**config.mk**
```make
export PLATFORM = ihp-sg13g2
export DESIGN_NAME = spi_regfile
export DESIGN_NICKNAME = d
export VERILOG_FILES = /design/src/rtl/spi_regfile_pkg.sv /design/src/rtl/spi_sync_edge.sv /design/src/rtl/spi_regfile.sv
export SDC_FILE = /design/constraint.sdc
export NUM_CORES = 1
export LEC_CHECK = 0
export BUFFER_PORTS_ARGS = -buffer_cell sg13g2_buf_2
export CAP_MARGIN = 20
export CORE_ASPECT_RATIO = 1.1
export CORE_MARGIN = 18
export CORE_UTILIZATION = 57
export DETAILED_ROUTE_END_ITERATION = 8
export PLACE_DENSITY = 0.85
export SYNTH_ARGS = -nofsm -noshare
export SYNTH_HDL_FRONTEND = slang
export SYNTH_SLANG_ARGS = --single-unit
```
**constraint.sdc**
```tcl
create_clock -name clk -period 1.5 [get_ports clk]
set_input_delay 0 -clock clk [delete_from_list [all_inputs] [get_ports clk]]
set_output_delay 0 -clock clk [all_outputs]
set_load 0.02 [all_outputs]
```
**src/rtl/spi_regfile_pkg.sv**
```systemverilog
// Shared types and helpers for the SPI register file.
package spi_regfile_pkg;

    // Frame-level FSM states
    typedef enum logic [2:0] {
        ST_IDLE,
        ST_CMD,
        ST_ADDR,
        ST_WDATA,
        ST_RDATA
    } state_t;

    // Value of the leading R/W bit of a frame
    localparam logic RW_WRITE = 1'b1;
    localparam logic RW_READ  = 1'b0;

    // Width of a counter able to hold max(addr_w, data_w)
    function automatic int cnt_width(input int addr_w, input int data_w);
        int m;
        m = (addr_w > data_w) ? addr_w : data_w;
        return $clog2(m + 1);
    endfunction

endpackage

```
**src/rtl/spi_sync_edge.sv**
```systemverilog
// Multi-flop synchroniser with a history flop and rise/fall detection.
module spi_sync_edge #(
    parameter int   STAGES  = 2,
    parameter logic RST_VAL = 1'b0
) (
    input  logic clk,
    input  logic rst_n,
    input  logic d,
    output logic sync,
    output logic rise,
    output logic fall
);

    logic [STAGES-1:0] chain_q;
    logic              hist_q;

    // Shift the pin through the synchroniser and keep one cycle of history
    always_ff @(posedge clk or negedge rst_n) begin
        if (!rst_n) begin
            chain_q <= {STAGES{RST_VAL}};
            hist_q  <= RST_VAL;
        end else begin
            chain_q <= {chain_q[STAGES-2:0], d};
            hist_q  <= chain_q[STAGES-1];
        end
    end

    assign sync = chain_q[STAGES-1];
    assign rise = sync & ~hist_q;
    assign fall = ~sync & hist_q;

endmodule

```
**src/rtl/spi_regfile.sv**
```systemverilog
// SPI mode-0 target owning a bank of control registers; burst read/write
// with address auto-increment, words commit on their last bit.
module spi_regfile
    import spi_regfile_pkg::*;
#(
    parameter int NUM_REGS    = 5,
    parameter int DATA_W      = 8,
    parameter int ADDR_W      = 7,
    parameter int SYNC_STAGES = 2
) (
    input  logic                         clk,
    input  logic                         rst_n,
    input  logic                         sclk,
    input  logic                         copi,
    input  logic                         ncs,
    output logic                         cipo,
    output logic                         cipo_oe,
    output logic [NUM_REGS*DATA_W-1:0]   regs,
    output logic [NUM_REGS-1:0]          wr_pulse,
    output logic                         frame_err
);

    localparam int CNT_W = cnt_width(ADDR_W, DATA_W);

    logic sclk_rise, sclk_fall, sclk_lvl_unused;
    logic ncs_sync, ncs_rise, ncs_fall;
    logic copi_sync, copi_rise_unused, copi_fall_unused;

    spi_sync_edge #(.STAGES(SYNC_STAGES), .RST_VAL(1'b0)) u_sync_sclk (
        .clk(clk), .rst_n(rst_n), .d(sclk),
        .sync(sclk_lvl_unused), .rise(sclk_rise), .fall(sclk_fall)
    );

    spi_sync_edge #(.STAGES(SYNC_STAGES), .RST_VAL(1'b0)) u_sync_ncs (
        .clk(clk), .rst_n(rst_n), .d(ncs),
        .sync(ncs_sync), .rise(ncs_rise), .fall(ncs_fall)
    );

    spi_sync_edge #(.STAGES(SYNC_STAGES), .RST_VAL(1'b0)) u_sync_copi (
        .clk(clk), .rst_n(rst_n), .d(copi),
        .sync(copi_sync), .rise(copi_rise_unused), .fall(copi_fall_unused)
    );

    state_t               state_q, state_d;
    logic [CNT_W-1:0]     bit_cnt_q, bit_cnt_d;
    logic                 err_d, load_rd, word_wr;
    logic                 sample;
    logic                 rw_q;
    logic [ADDR_W-1:0]    addr_q, addr_shift, addr_plus, rd_addr;
    logic [DATA_W-1:0]    wsr_q, rsr_q, rd_word, wr_word;
    logic                 cipo_q;
    logic [DATA_W-1:0]    regs_q [NUM_REGS];
    logic [NUM_REGS-1:0]  wr_pulse_q;
    logic                 frame_err_q;

    // A chip-select release in the same cycle as an sclk rise discards the bit
    assign sample     = sclk_rise & ~ncs_rise;
    assign addr_shift = {addr_q[ADDR_W-2:0], copi_sync};
    assign addr_plus  = addr_q + ADDR_W'(1);
    assign rd_addr    = (state_q == ST_ADDR) ? addr_shift : addr_plus;
    assign wr_word    = {wsr_q[DATA_W-2:0], copi_sync};

    // Register read mux; out-of-range addresses read as zero
    always_comb begin
        rd_word = '0;
        for (int k = 0; k < NUM_REGS; k++) begin
            if (rd_addr == ADDR_W'(k)) rd_word = regs_q[k];
        end
    end

    // FSM state and bit counter register
    always_ff @(posedge clk or negedge rst_n) begin
        if (!rst_n) begin
            state_q   <= ST_IDLE;
            bit_cnt_q <= '0;
        end else begin
            state_q   <= state_d;
            bit_cnt_q <= bit_cnt_d;
        end
    end

    // Next-state logic plus per-cycle strobes for the datapath
    always_comb begin
        state_d   = state_q;
        bit_cnt_d = bit_cnt_q;
        err_d     = 1'b0;
        load_rd   = 1'b0;
        word_wr   = 1'b0;
        if (ncs_rise) begin
            state_d   = ST_IDLE;
            bit_cnt_d = '0;
            err_d     = (state_q == ST_CMD) || (state_q == ST_ADDR) ||
                        (((state_q == ST_WDATA) || (state_q == ST_RDATA)) &&
                         (bit_cnt_q != '0));
        end else begin
            case (state_q)
                ST_IDLE: begin
                    if (ncs_fall) begin
                        state_d   = ST_CMD;
                        bit_cnt_d = '0;
                    end
                end
                ST_CMD: begin
                    if (sclk_rise) state_d = ST_ADDR;
                end
                ST_ADDR: begin
                    if (sclk_rise) begin
                        if (bit_cnt_q == CNT_W'(ADDR_W - 1)) begin
                            state_d   = (rw_q == RW_WRITE) ? ST_WDATA : ST_RDATA;
                            bit_cnt_d = '0;
                            load_rd   = (rw_q == RW_READ);
                        end else begin
                            bit_cnt_d = bit_cnt_q + CNT_W'(1);
                        end
                    end
                end
                ST_WDATA, ST_RDATA: begin
                    if (sclk_rise) begin
                        if (bit_cnt_q == CNT_W'(DATA_W - 1)) begin
                            bit_cnt_d = '0;
                            word_wr   = (state_q == ST_WDATA);
                            load_rd   = (state_q == ST_RDATA);
                        end else begin
                            bit_cnt_d = bit_cnt_q + CNT_W'(1);
                        end
                    end
                end
                default: state_d = ST_IDLE;
            endcase
        end
    end

    // Shift registers, address pointer, register bank and output strobes
    always_ff @(posedge clk or negedge rst_n) begin
        if (!rst_n) begin
            rw_q        <= RW_READ;
            addr_q      <= '0;
            wsr_q       <= '0;
            rsr_q       <= '0;
            cipo_q      <= 1'b0;
            wr_pulse_q  <= '0;
            frame_err_q <= 1'b0;
            for (int k = 0; k < NUM_REGS; k++) regs_q[k] <= '0;
        end else begin
            wr_pulse_q  <= '0;
            frame_err_q <= err_d;
            if (state_q == ST_CMD && sample) rw_q <= copi_sync;
            if (state_q == ST_ADDR && sample) addr_q <= addr_shift;
            if (state_q == ST_WDATA && sample) wsr_q <= wr_word;
            if (word_wr) begin
                for (int k = 0; k < NUM_REGS; k++) begin
                    if (addr_q == ADDR_W'(k)) begin
                        regs_q[k]     <= wr_word;
                        wr_pulse_q[k] <= 1'b1;
                    end
                end
                addr_q <= addr_plus;
            end
            if (load_rd) begin
                rsr_q <= rd_word;
                if (state_q == ST_RDATA) addr_q <= addr_plus;
            end else if (state_q == ST_RDATA && sclk_fall) begin
                cipo_q <= rsr_q[DATA_W-1];
                rsr_q  <= {rsr_q[DATA_W-2:0], 1'b0};
            end
            if (state_q == ST_IDLE) cipo_q <= 1'b0;
        end
    end

    for (genvar g = 0; g < NUM_REGS; g++) begin : g_regs
        assign regs[g*DATA_W +: DATA_W] = regs_q[g];
    end

    assign cipo_oe   = (state_q == ST_RDATA) & ~ncs_sync;
    assign cipo      = cipo_oe & cipo_q;
    assign wr_pulse  = wr_pulse_q;
    assign frame_err = frame_err_q;

endmodule

```
==> impl_results.md, run 1 <==
- Status: finished, violations left
- Failing checks: max-fanout violations
- RSZ-0062 raised after global routing: yes
- Core ar.: 13500 µm²
- ANT cells: 0
- WS Path Type: reg -> reg
- Syn_area_per_cell: 19.5 µm²
- Vias/cell: 6.99
- Synth Flop Type: dfrbpq_1
- Number of max-cap violations: 0
- Final Max Tran Viols: 0
- Switch Pwr: 1140 µW
- Starting Density: 58.4%
- Final WL: 15800 µm
- Combinational share of power: 13.7%
- Fin nets: 518
- Drt drc: 0
- Switching Share: 20.8%
- CTS buffer count: 17
- Initial antenna violation count: 0
- Crit share post-route: 95.9%
- Final TNS setup: 0 ns
- Iteration count of the initial detailed-routing pass: 5
- Tap Count: 0
- Gpl congestion: 0.520
- Die X: 148 µm
- Sequential Power Share: 60.1%
- Clock power frac: 26.2%
- Clock-pin transition on the worst setup and hold timing paths: 0.04 ns
- Place WS: -0.0304 ns
- Worst EP arrival: 1.66 ns
- Rows: 32
- Final Hold Viols: 0
- Internal: 4330 µW
- Hold Slack: 0.122 ns
- DRT iter0 DRCs: 341
- Worst Hold Class: in -> reg
- Synth Instances: 406
- Skew-Pair Late Insertion Delay: 0.34 ns
- Number of global-route vias before repair: 3575
- Worst VDD drop: 10.8 mV
- Fin crit period: 1.44 ns
- Crit-path leading delay family: simple AND/OR/NAND/NOR gates
- Cell mode on critical path: nand3_1
- Pwr Density: 598 nW/µm²
- CTS Sinks: 85
- Crit path max-delay cell type: dfrbpq_1
- Wl on Metal2: 8270 µm
- Non-filler cells, final: 522
- Slew @ Worst Pin: 0.286 ns
- PortBufs: 52
- TritonCTS clock tree: done
- HPWL Detailed: 11500 µm
- H-tree depth: 4
- Synth-to-layout area growth: 15.6%
- Critical Path RT: 1.72 ns
- Crit Path Max Fanout: 6
- Post-Syn Area: 7910 µm²
- Setup WS post-layout: 0.0613 ns
- DR WL Metal4: 879 µm
- Placed insts: 481
- Max Freq: 695 MHz
- Fin util: 67.6%
- Sequential share of the synthesized area: 52.7%
- Grt ovf: 0
- Share of cells above drive strength 1: 19.3%
- Total GRT Usage: 9.26%
- Critical path, cell by cell: nand3_1 -> buf_1 -> or2_1 -> nor2b_1 -> nand3_1 -> buf_4 -> nor3_2 -> buf_2 -> mux2_1
- Slew headroom: 88.6%
- Die area: 23700 µm²
- Syn Nets: 411
- Worst Path Buf+Inv: 3
- Leak pwr: 0.342 µW
- Clock buffer depth: 2
- WL/cell: 30.2 µm
- Via count: 3647
- Post-synth cell types: 32
- Crit path largest cell delay: 0.23 ns
- Worst Skew: 0.00581 ns
- Startpoint Class: flop
- Critical path endpoint category: flop
- Die Y: 160 µm
- CTS root buffer: buf_4
- Detail Route Antenna Nets: 0
- Synth Warn #: 1
- # setup viols final: 0
- # IOs: 53
- Metal3 wire length: 6630 µm
- Largest net degree at the start of global routing: 17
- First-pass GRT wire length: 24800 µm
- Number of synthesized register bits: 85
- Pins over their fanout limit: 1
[cell usage in the layout (no fill, tap or decap), types with 8 or more instances in the layout]
cell type and n:
inv_1 22, nand3_1 13, dfrbpq_1 85, a22oi_1 15, and3_1 10, o21ai_1 19
buf_8 17, nand2_1 24, buf_1 55, nor4_1 8, a21oi_1 17, nor2_1 12
buf_2 62, mux2_1 57, nor3_1 17, and2_1 11, a21o_1 14
[metrics by stage]
stage / total power [µW] / instance area (µm²)
floorplan: 3840 / 7910
global placement: 3990 / 8470
detailed placement: 4000 / 8470
CTS: 5430 / 9020
global route: 5650 / 9140
finish: 5470 / 9140
[synthesized netlist by cell type, types with 10 or more instances]
master / instances / area share [%]
a22oi_1: 15 / 2.1
dfrbpq_1: 85 / 53
a21oi_1: 17 / 2.0
a21o_1: 14 / 2.2
inv_1: 11 / 0.76
nor2_1: 12 / 1.1
buf_1: 24 / 2.2
mux2_1: 57 / 13
nand3_1: 13 / 1.5
nand2_1: 25 / 2.3
nor3_1: 19 / 2.2
and3_1: 10 / 1.6
and2_1: 11 / 1.3
o21ai_1: 19 / 2.2
[final cells by class]
class / count / area [µm²]
inverter: 11 / 59.9
clock inverter: 11 / 59.9
timing repair buffer: 126 / 1110
clock buffer: 17 / 392
fill: 580 / 4390
sequential: 85 / 4160
multi-input combinational: 272 / 3360
[repair_timing]
action	in CTS	in global routing
setup buffers	2	7
endpoints found under the hold margin	5	0
gates resized for setup	1	15
setup endpoints to repair	26	46
hold buffers	4	0
pin swaps	2	2
[worst paths after layout]
path,startpoint,endpoint,slack [ns],depth (start not counted)
max in group asynchronous,rst_n,regs[28]$_DFFE_PN0P_,0.68,4
min,sclk,u_sync_sclk.chain_q[0]$_DFF_PN0_,0.12,2
min reg2reg,u_sync_ncs.chain_q[0]$_DFF_PN0_,u_sync_ncs.chain_q[1]$_DFF_PN0_,0.20,0
min in group asynchronous,rst_n,u_sync_sclk.chain_q[0]$_DFF_PN0_,0.28,2
max,bit_cnt_q[0]$_DFFE_PN0P_,regs[10]$_DFFE_PN0P_,0.06,9
max reg2reg,bit_cnt_q[0]$_DFFE_PN0P_,regs[10]$_DFFE_PN0P_,0.06,9
[state kept, by name, indices dropped and copies added (netlist names)]
signal / count
addr_q: 7
bit_cnt_q: 4
cipo_q: 1
frame_err: 1
regs: 40
rsr_q: 8
rw_q: 1
state_q: 3
u_sync_copi.chain_q: 2
u_sync_ncs.chain_q: 2
u_sync_ncs.hist_q: 1
u_sync_sclk.chain_q: 2
u_sync_sclk.hist_q: 1
wr_pulse: 5
wsr_q: 7
[layer usage]
metal / global-route usage (%) / vias to the layer above / share of wire (%)
Metal5: 0 / - / 0.076
Metal4: 0.287 / 4 / 5.6
Metal3: 13.8 / 182 / 42
Metal2: 24.1 / 1703 / 52
Metal1: - / 1758 / -
[power by group through the flow]
| stage | clock network, µW | logic [µW] | registers (µW) |
|---|---|---|---|
| after floorplan | 0 | 588 | 3250 |
| after global placement | 0 | 678 | 3310 |
| after detailed placement | 0 | 693 | 3310 |
| after CTS | 1440 | 708 | 3280 |
| after global routing | 1540 | 815 | 3300 |
| final | 1430 | 752 | 3290 |
[kinds of logic (layout without fill, tap and decap cells)]
| kind of cell | count (synthesis) | in the layout | synth area share [%] |
|---|---|---|---|
| DFF | 85 | 85 | 52.7 |
| buffers and inverters | 49 | 165 | 5.37 |
| muxes | 62 | 62 | 15.5 |
| AOI/OAI and AO/OA | 73 | 73 | 9.91 |
| and+or+nand+nor | 137 | 137 | 16.6 |
(Power assumes the default switching activity.)
==> run 2, diff against run 1 <==
--- a/config.mk
+++ b/config.mk
@@ -7,10 +7,11 @@
 export LEC_CHECK = 0
 export BUFFER_PORTS_ARGS = -buffer_cell sg13g2_buf_2
 export CAP_MARGIN = 20
-export CORE_ASPECT_RATIO = 1.1
+export CORE_ASPECT_RATIO = 0.7
 export CORE_MARGIN = 18
 export CORE_UTILIZATION = 57
 export DETAILED_ROUTE_END_ITERATION = 8
+export GPL_TIMING_DRIVEN = 0
 export PLACE_DENSITY = 0.85
 export SYNTH_ARGS = -nofsm -noshare
 export SYNTH_HDL_FRONTEND = slang
==> run 2 against run 1 <==
Against the previous run:
- the flow finishes with violations (max-fanout violations, negative setup slack)
- largest cell class unchanged
- via count increased by 8.0%
- sequential cell count is the same
- final area up 12%
- global-route usage is 1.1 points higher
- combinational power grew 44%
- die area rose by 0.53%
- setup slack lost 0.085 ns
- critical path depth grew 3
- non-clock buffer count increased by 43
- sequential share of layout area shrank 4.9 points
- fmax is 5.6% lower
- core utilization up 10 points
==> impl_results.md, run 2 (synthesis gave the netlist of run 1 again) <==
- Sequential Power Share: 48.6%
- Wl on Metal2: 9220 µm
- Crit Path Max Fanout: 6
- HPWL Detailed: 12400 µm
- Final WL: 18900 µm
- Pins over their fanout limit: 1
- Worst Skew: 0.00437 ns
- First-pass GRT wire length: 27600 µm
- Worst EP arrival: 1.70 ns
- Setup WS post-layout: -0.0235 ns
- Worst R2R Start: state_q[1]$_DFFE_PN0P_
- Number of max-cap violations: 0
- Die Y: 135 µm
- Largest net degree at the start of global routing: 17
- Commonest non-fill, non-tap cells in the layout: dfrbpq_1 (79), buf_2 (70), buf_1 (67), mux2_1 (57), nand2_1 (24)
- CP startpoint: state_q[1]$_DFFE_PN0P_
- Total GRT Usage: 10.4%
- Skew-Pair Late Insertion Delay: 0.29 ns
- Worst VDD drop: 5.42 mV
- Die X: 177 µm
- FF-to-FF setup slack: -0.02 ns
- Clock buffer depth: 2
- Leak pwr: 0.284 µW
- Fin nets: 561
- Tap Count: 0
- Worst r2r path cells: 12
- Via count: 3939
- Slew @ Worst Pin: 0.351 ns
- Place WS: -0.575 ns
- H-tree depth: 4
- Slew headroom: 86.0%
- Switch Pwr: 1390 µW
- Die area: 23800 µm²
- Vias/cell: 6.97
- # IOs: 53
- Internal: 5280 µW
- Grt ovf: 0
- CTS buffer count: 17
- Max Freq: 656 MHz
- Final TNS setup: -0.0801 ns
- Max FFs per register: 40
- Fin crit period: 1.52 ns
- Gpl congestion: 0.527
- PortBufs: 52
- Clock power frac: 35.3%
- Reg2reg end: regs[8]$_DFFE_PN0P_
- Placed insts: 499
- Initial antenna violation count: 0
- Commonest non-fill, non-tap cell in the layout: dfrbpq_1
- Crit path to: regs[8]$_DFFE_PN0P_
- Core ar.: 13200 µm²
- Drt drc: 0
- Pwr Density: 649 nW/µm²
- Top Metal Used: Metal5
- Share of cells above drive strength 1: 25.3%
- Switching Share: 20.9%
- Critical path endpoint category: flop
- DR WL Metal4: 1440 µm
- Final Hold Viols: 0
- Starting Density: 59.7%
- TritonCTS clock tree: done
- Clock-pin transition on the worst setup and hold timing paths: 0.03 ns
- Status: finished, violations left
- Detail Route Antenna Nets: 0
- WS Path Type: reg -> reg
- Startpoint Class: flop
- CTS root buffer: buf_8
- CTS Sinks: 85
- Combinational share of power: 16.1%
- Number of global-route vias before repair: 3830
- Metal3 wire length: 8180 µm
- Final Max Tran Viols: 0
- Crit share post-route: 102%
- Critical Path RT: 1.67 ns
- DRT iter0 DRCs: 475
- Rows: 25
- ANT cells: 0
- Failing checks: max-fanout violations, negative setup slack
- Non-filler cells, final: 565
- # setup viols final: 7
- RSZ-0062 raised after global routing: yes
- WL/cell: 33.4 µm
- Worst Hold Class: in -> async
- Synth-to-layout area growth: 29.9%
- Iteration count of the initial detailed-routing pass: 5
run 2: cell types whose count changed in the layout (fill, tap and decap cells not counted), sizes merged:
cell,delta
buf,+44
dlygate4sd3,-1
run 2: area by class of cell:
class	instances	area, µm²
Multi-Input combinational cell	272	3380
Sequential cell	85	4170
Buffer	36	417
Clock buffer	17	749
Clock inverter	11	59.9
Fill cell	482	2980
Timing Repair Buffer	133	1420
Inverter	11	61.7
run 2: worst min path at each step:
stage          startpoint  cells after the start                               end  slack, ns
4_1_cts             rst_n                      2            state_q[1]$_DFFE_PN0P_       0.05
5_1_grt             rst_n                      2            state_q[1]$_DFFE_PN0P_       0.05
2_1_floorplan        copi                      0  u_sync_copi.chain_q[0]$_DFF_PN0_       0.03
3_5_place_dp         copi                      1  u_sync_copi.chain_q[0]$_DFF_PN0_       0.09
3_3_place_gp          ncs                      1   u_sync_ncs.chain_q[0]$_DFF_PN0_       0.09
6_report            rst_n                      2            state_q[1]$_DFFE_PN0P_       0.05
run 2: through the flow:
step	util, %	total power, µW	area [µm²]	hold slack [ns]
2_1_floorplan	-	3840	7910	0.0322
3_3_place_gp	63.3	4010	8380	0.0915
3_5_place_dp	65.5	4090	8680	0.0913
4_1_cts	74.4	6500	9850	0.0527
5_1_grt	77.5	6860	10300	0.0543
6_report	77.5	6670	10300	0.0515
run 2: what timing repair did:
| item | CTS | global route |
|---|---|---|
| pin swaps | 9 | 16 |
| hold buffers | 3 | 0 |
| resized for setup | 36 | 41 |
| hold endpoints to repair | 3 | 0 |
| setup endpoints to repair | 58 | 60 |
| setup buffers | 15 | 23 |
run 2: worst max-delay path: stages, from the launching register on:
cell      delay (ns)
dfrbpq_2        0.20
buf_8           0.08
nand2b_1        0.08
buf_8           0.10
nor3_2          0.07
buf_4           0.12
buf_16          0.07
nand3_1         0.09
buf_4           0.12
nor3_2          0.12
buf_8           0.11
buf_1           0.08
mux2_1          0.17
run 2: power groups by stage:
stage          clock network, µW  registers (µW)  logic [µW]
2_1_floorplan                  0            3250         588
3_3_place_gp                   0            3250         760
3_5_place_dp                   0            3260         839
4_1_cts                     2360            3230         906
5_1_grt                     2470            3240        1150
6_report                    2350            3240        1080
run 2: routing by layer:
metal   vias up  global-route usage (%)
Metal5        -                       0
Metal4        8                   0.214
Metal3      273                    16.3
Metal2     1820                    26.2
Metal1     1838                       -
==> run 3, diff against run 2 <==
--- a/config.mk
+++ b/config.mk
@@ -9,10 +9,10 @@
 export CAP_MARGIN = 20
 export CORE_ASPECT_RATIO = 0.7
 export CORE_MARGIN = 18
-export CORE_UTILIZATION = 57
+export CORE_UTILIZATION = 25
 export DETAILED_ROUTE_END_ITERATION = 8
 export GPL_TIMING_DRIVEN = 0
-export PLACE_DENSITY = 0.85
+export PLACE_DENSITY = 0.46
 export SYNTH_ARGS = -nofsm -noshare
 export SYNTH_HDL_FRONTEND = slang
 export SYNTH_SLANG_ARGS = --single-unit
==> run 3 against run 2 <==
Against the previous run:
- the run ends with max-fanout violations unresolved
- clock power is essentially flat
- critical path depth decreased by 1
- total power decreased by 0.48%
- critical path type unchanged
- critical endpoint is now rsr_q[5]$_DFFE_PN0P_
==> impl_results.md, run 3 (synthesis gave the netlist of run 1 again) <==
- Final TNS setup: 0 ns
- Fin crit period: 1.50 ns
- Clock power frac: 35.6%
- Initial antenna violation count: 0
- Final WL: 18900 µm
- Worst R2R Start: state_q[1]$_DFFE_PN0P_
- Clock buffer depth: 2
- Number of max-cap violations: 0
- Worst EP arrival: 1.68 ns
- # IOs: 53
- Tap Count: 0
- Combinational share of power: 15.6%
- PortBufs: 52
- Share of cells above drive strength 1: 24.2%
- Die area: 45900 µm²
- Worst Skew: 0.0130 ns
- Max Freq: 668 MHz
- First-pass GRT wire length: 27800 µm
- WL/cell: 33.2 µm
- Synth-to-layout area growth: 28.7%
- Detail Route Antenna Nets: 0
- CTS buffer count: 17
- Pwr Density: 652 nW/µm²
- Slew headroom: 89.7%
- RSZ-0062 raised after global routing: yes
- Startpoint Class: flop
- Via count: 3635
- Slew @ Worst Pin: 0.257 ns
- Critical path endpoint category: flop
- HPWL Detailed: 14200 µm
- Worst r2r path cells: 11
- Largest net degree at the start of global routing: 17
- Critical Path RT: 1.69 ns
- Internal: 5270 µW
- Max FFs per register: 40
- Leak pwr: 1.39 µW
- Final Max Tran Viols: 0
- Placed insts: 499
- Pins over their fanout limit: 1
- CP startpoint: state_q[1]$_DFFE_PN0P_
- Fin nets: 566
- ANT cells: 0
- Worst Hold Class: in -> async
- Non-filler cells, final: 570
- Die X: 249 µm
- Drt drc: 0
- H-tree depth: 4
- Core ar.: 31300 µm²
- Design Area, Final: 10200 µm²
- Crit share post-route: 99.8%
- Status: finished, violations left
- Rows: 39
- Switch Pwr: 1360 µW
- Clock-pin transition on the worst setup and hold timing paths: 0.03 ns
- CTS root buffer: buf_8
- Iteration count of the initial detailed-routing pass: 4
- Vias/cell: 6.38
- Worst VDD drop: 6.86 mV
- Grt ovf: 0
- Switching Share: 20.6%
- Placed Area: 8680 µm²
- Number of global-route vias before repair: 3806
- Gpl congestion: 0.491
- Commonest non-fill, non-tap cells in the layout: dfrbpq_1 (78), buf_1 (77), buf_2 (69), mux2_1 (57), nand2_1 (24)
- Commonest non-fill, non-tap cell in the layout: dfrbpq_1
- Sequential Power Share: 48.8%
- TritonCTS clock tree: done
- Reg2reg end: rsr_q[5]$_DFFE_PN0P_
- Skew-Pair Late Insertion Delay: 0.30 ns
- Crit Path Max Fanout: 8
- CTS Sinks: 85
- Final Hold Viols: 0
- FF-to-FF setup slack: 0.002 ns
- Starting Density: 25.3%
- Fin util: 32.5%
- DRT iter0 DRCs: 276
- Failing checks: max-fanout violations
- # setup viols final: 0
- Total GRT Usage: 5.48%
- WS Path Type: reg -> reg
- Die Y: 185 µm
## run 3: worst max path at each step
| stage | end |
|---|---|
| after floorplan | regs[16]$_DFFE_PN0P_ |
| after detailed placement | regs[11]$_DFFE_PN0P_ |
| final | rsr_q[5]$_DFFE_PN0P_ |
| after global placement | regs[9]$_DFFE_PN0P_ |
| after global routing | rsr_q[5]$_DFFE_PN0P_ |
| after CTS | regs[8]$_DFFE_PN0P_ |
## run 3: final cells by class
cell class | instances | area [µm²]
fillers | 2012 | 21100
flip-flops and latches | 85 | 4180
multi-input cells | 272 | 3380
repair buffers | 139 | 1380
clock buffers | 17 | 749
plain buffers | 35 | 372
clock inverters | 11 | 59.9
inverters | 11 | 59.9
## run 3: worst max-delay path: stages, from the launching register on
cell,delay (ns)
dfrbpq_2,0.20
buf_8,0.08
buf_1,0.07
buf_1,0.08
nor2_2,0.12
nand4_1,0.13
buf_1,0.12
buf_2,0.15
mux2_1,0.14
and2_1,0.08
a21o_1,0.11
a21o_1,0.10
## run 3: repair_timing
item / in CTS / in global routing
pin swaps: 9 / 11
hold buffers: 3 / 0
gates resized for setup: 38 / 30
endpoints found under the hold margin: 3 / 0
setup buffers: 19 / 25
setup endpoints to repair: 61 / 59
## run 3: layer usage
| metal | part of all wire, % | routed length, µm | vias to the layer above | global-route usage, % |
|---|---|---|---|---|
| Metal5 | 0.053 | 10 | - | 0 |
| Metal4 | 3.5 | 665 | 2 | 0 |
| Metal3 | 50 | 9410 | 92 | 10.2 |
| Metal2 | 47 | 8810 | 1684 | 11.9 |
| Metal1 | - | - | 1857 | - |
## run 3: power by group through the flow
stage,Combinational (µW),Sequential [µW],Clock (µW)
after floorplan,588,3250,0
after global placement,809,3260,0
after detailed placement,865,3250,0
after CTS,941,3230,2420
after global routing,1120,3240,2510
final,1030,3240,2360
## run 3: per-stage QoR
stage	worst slack [ns]	total power (µW)	hold WS (ns)
4_1_cts	0.00170	6590	0.0647
3_3_place_gp	-0.0620	4070	0.0920
5_1_grt	-0.122	6880	0.0707
6_report	0.00242	6630	0.0429
3_5_place_dp	-0.630	4120	0.0932
2_1_floorplan	0.179	3840	0.0322
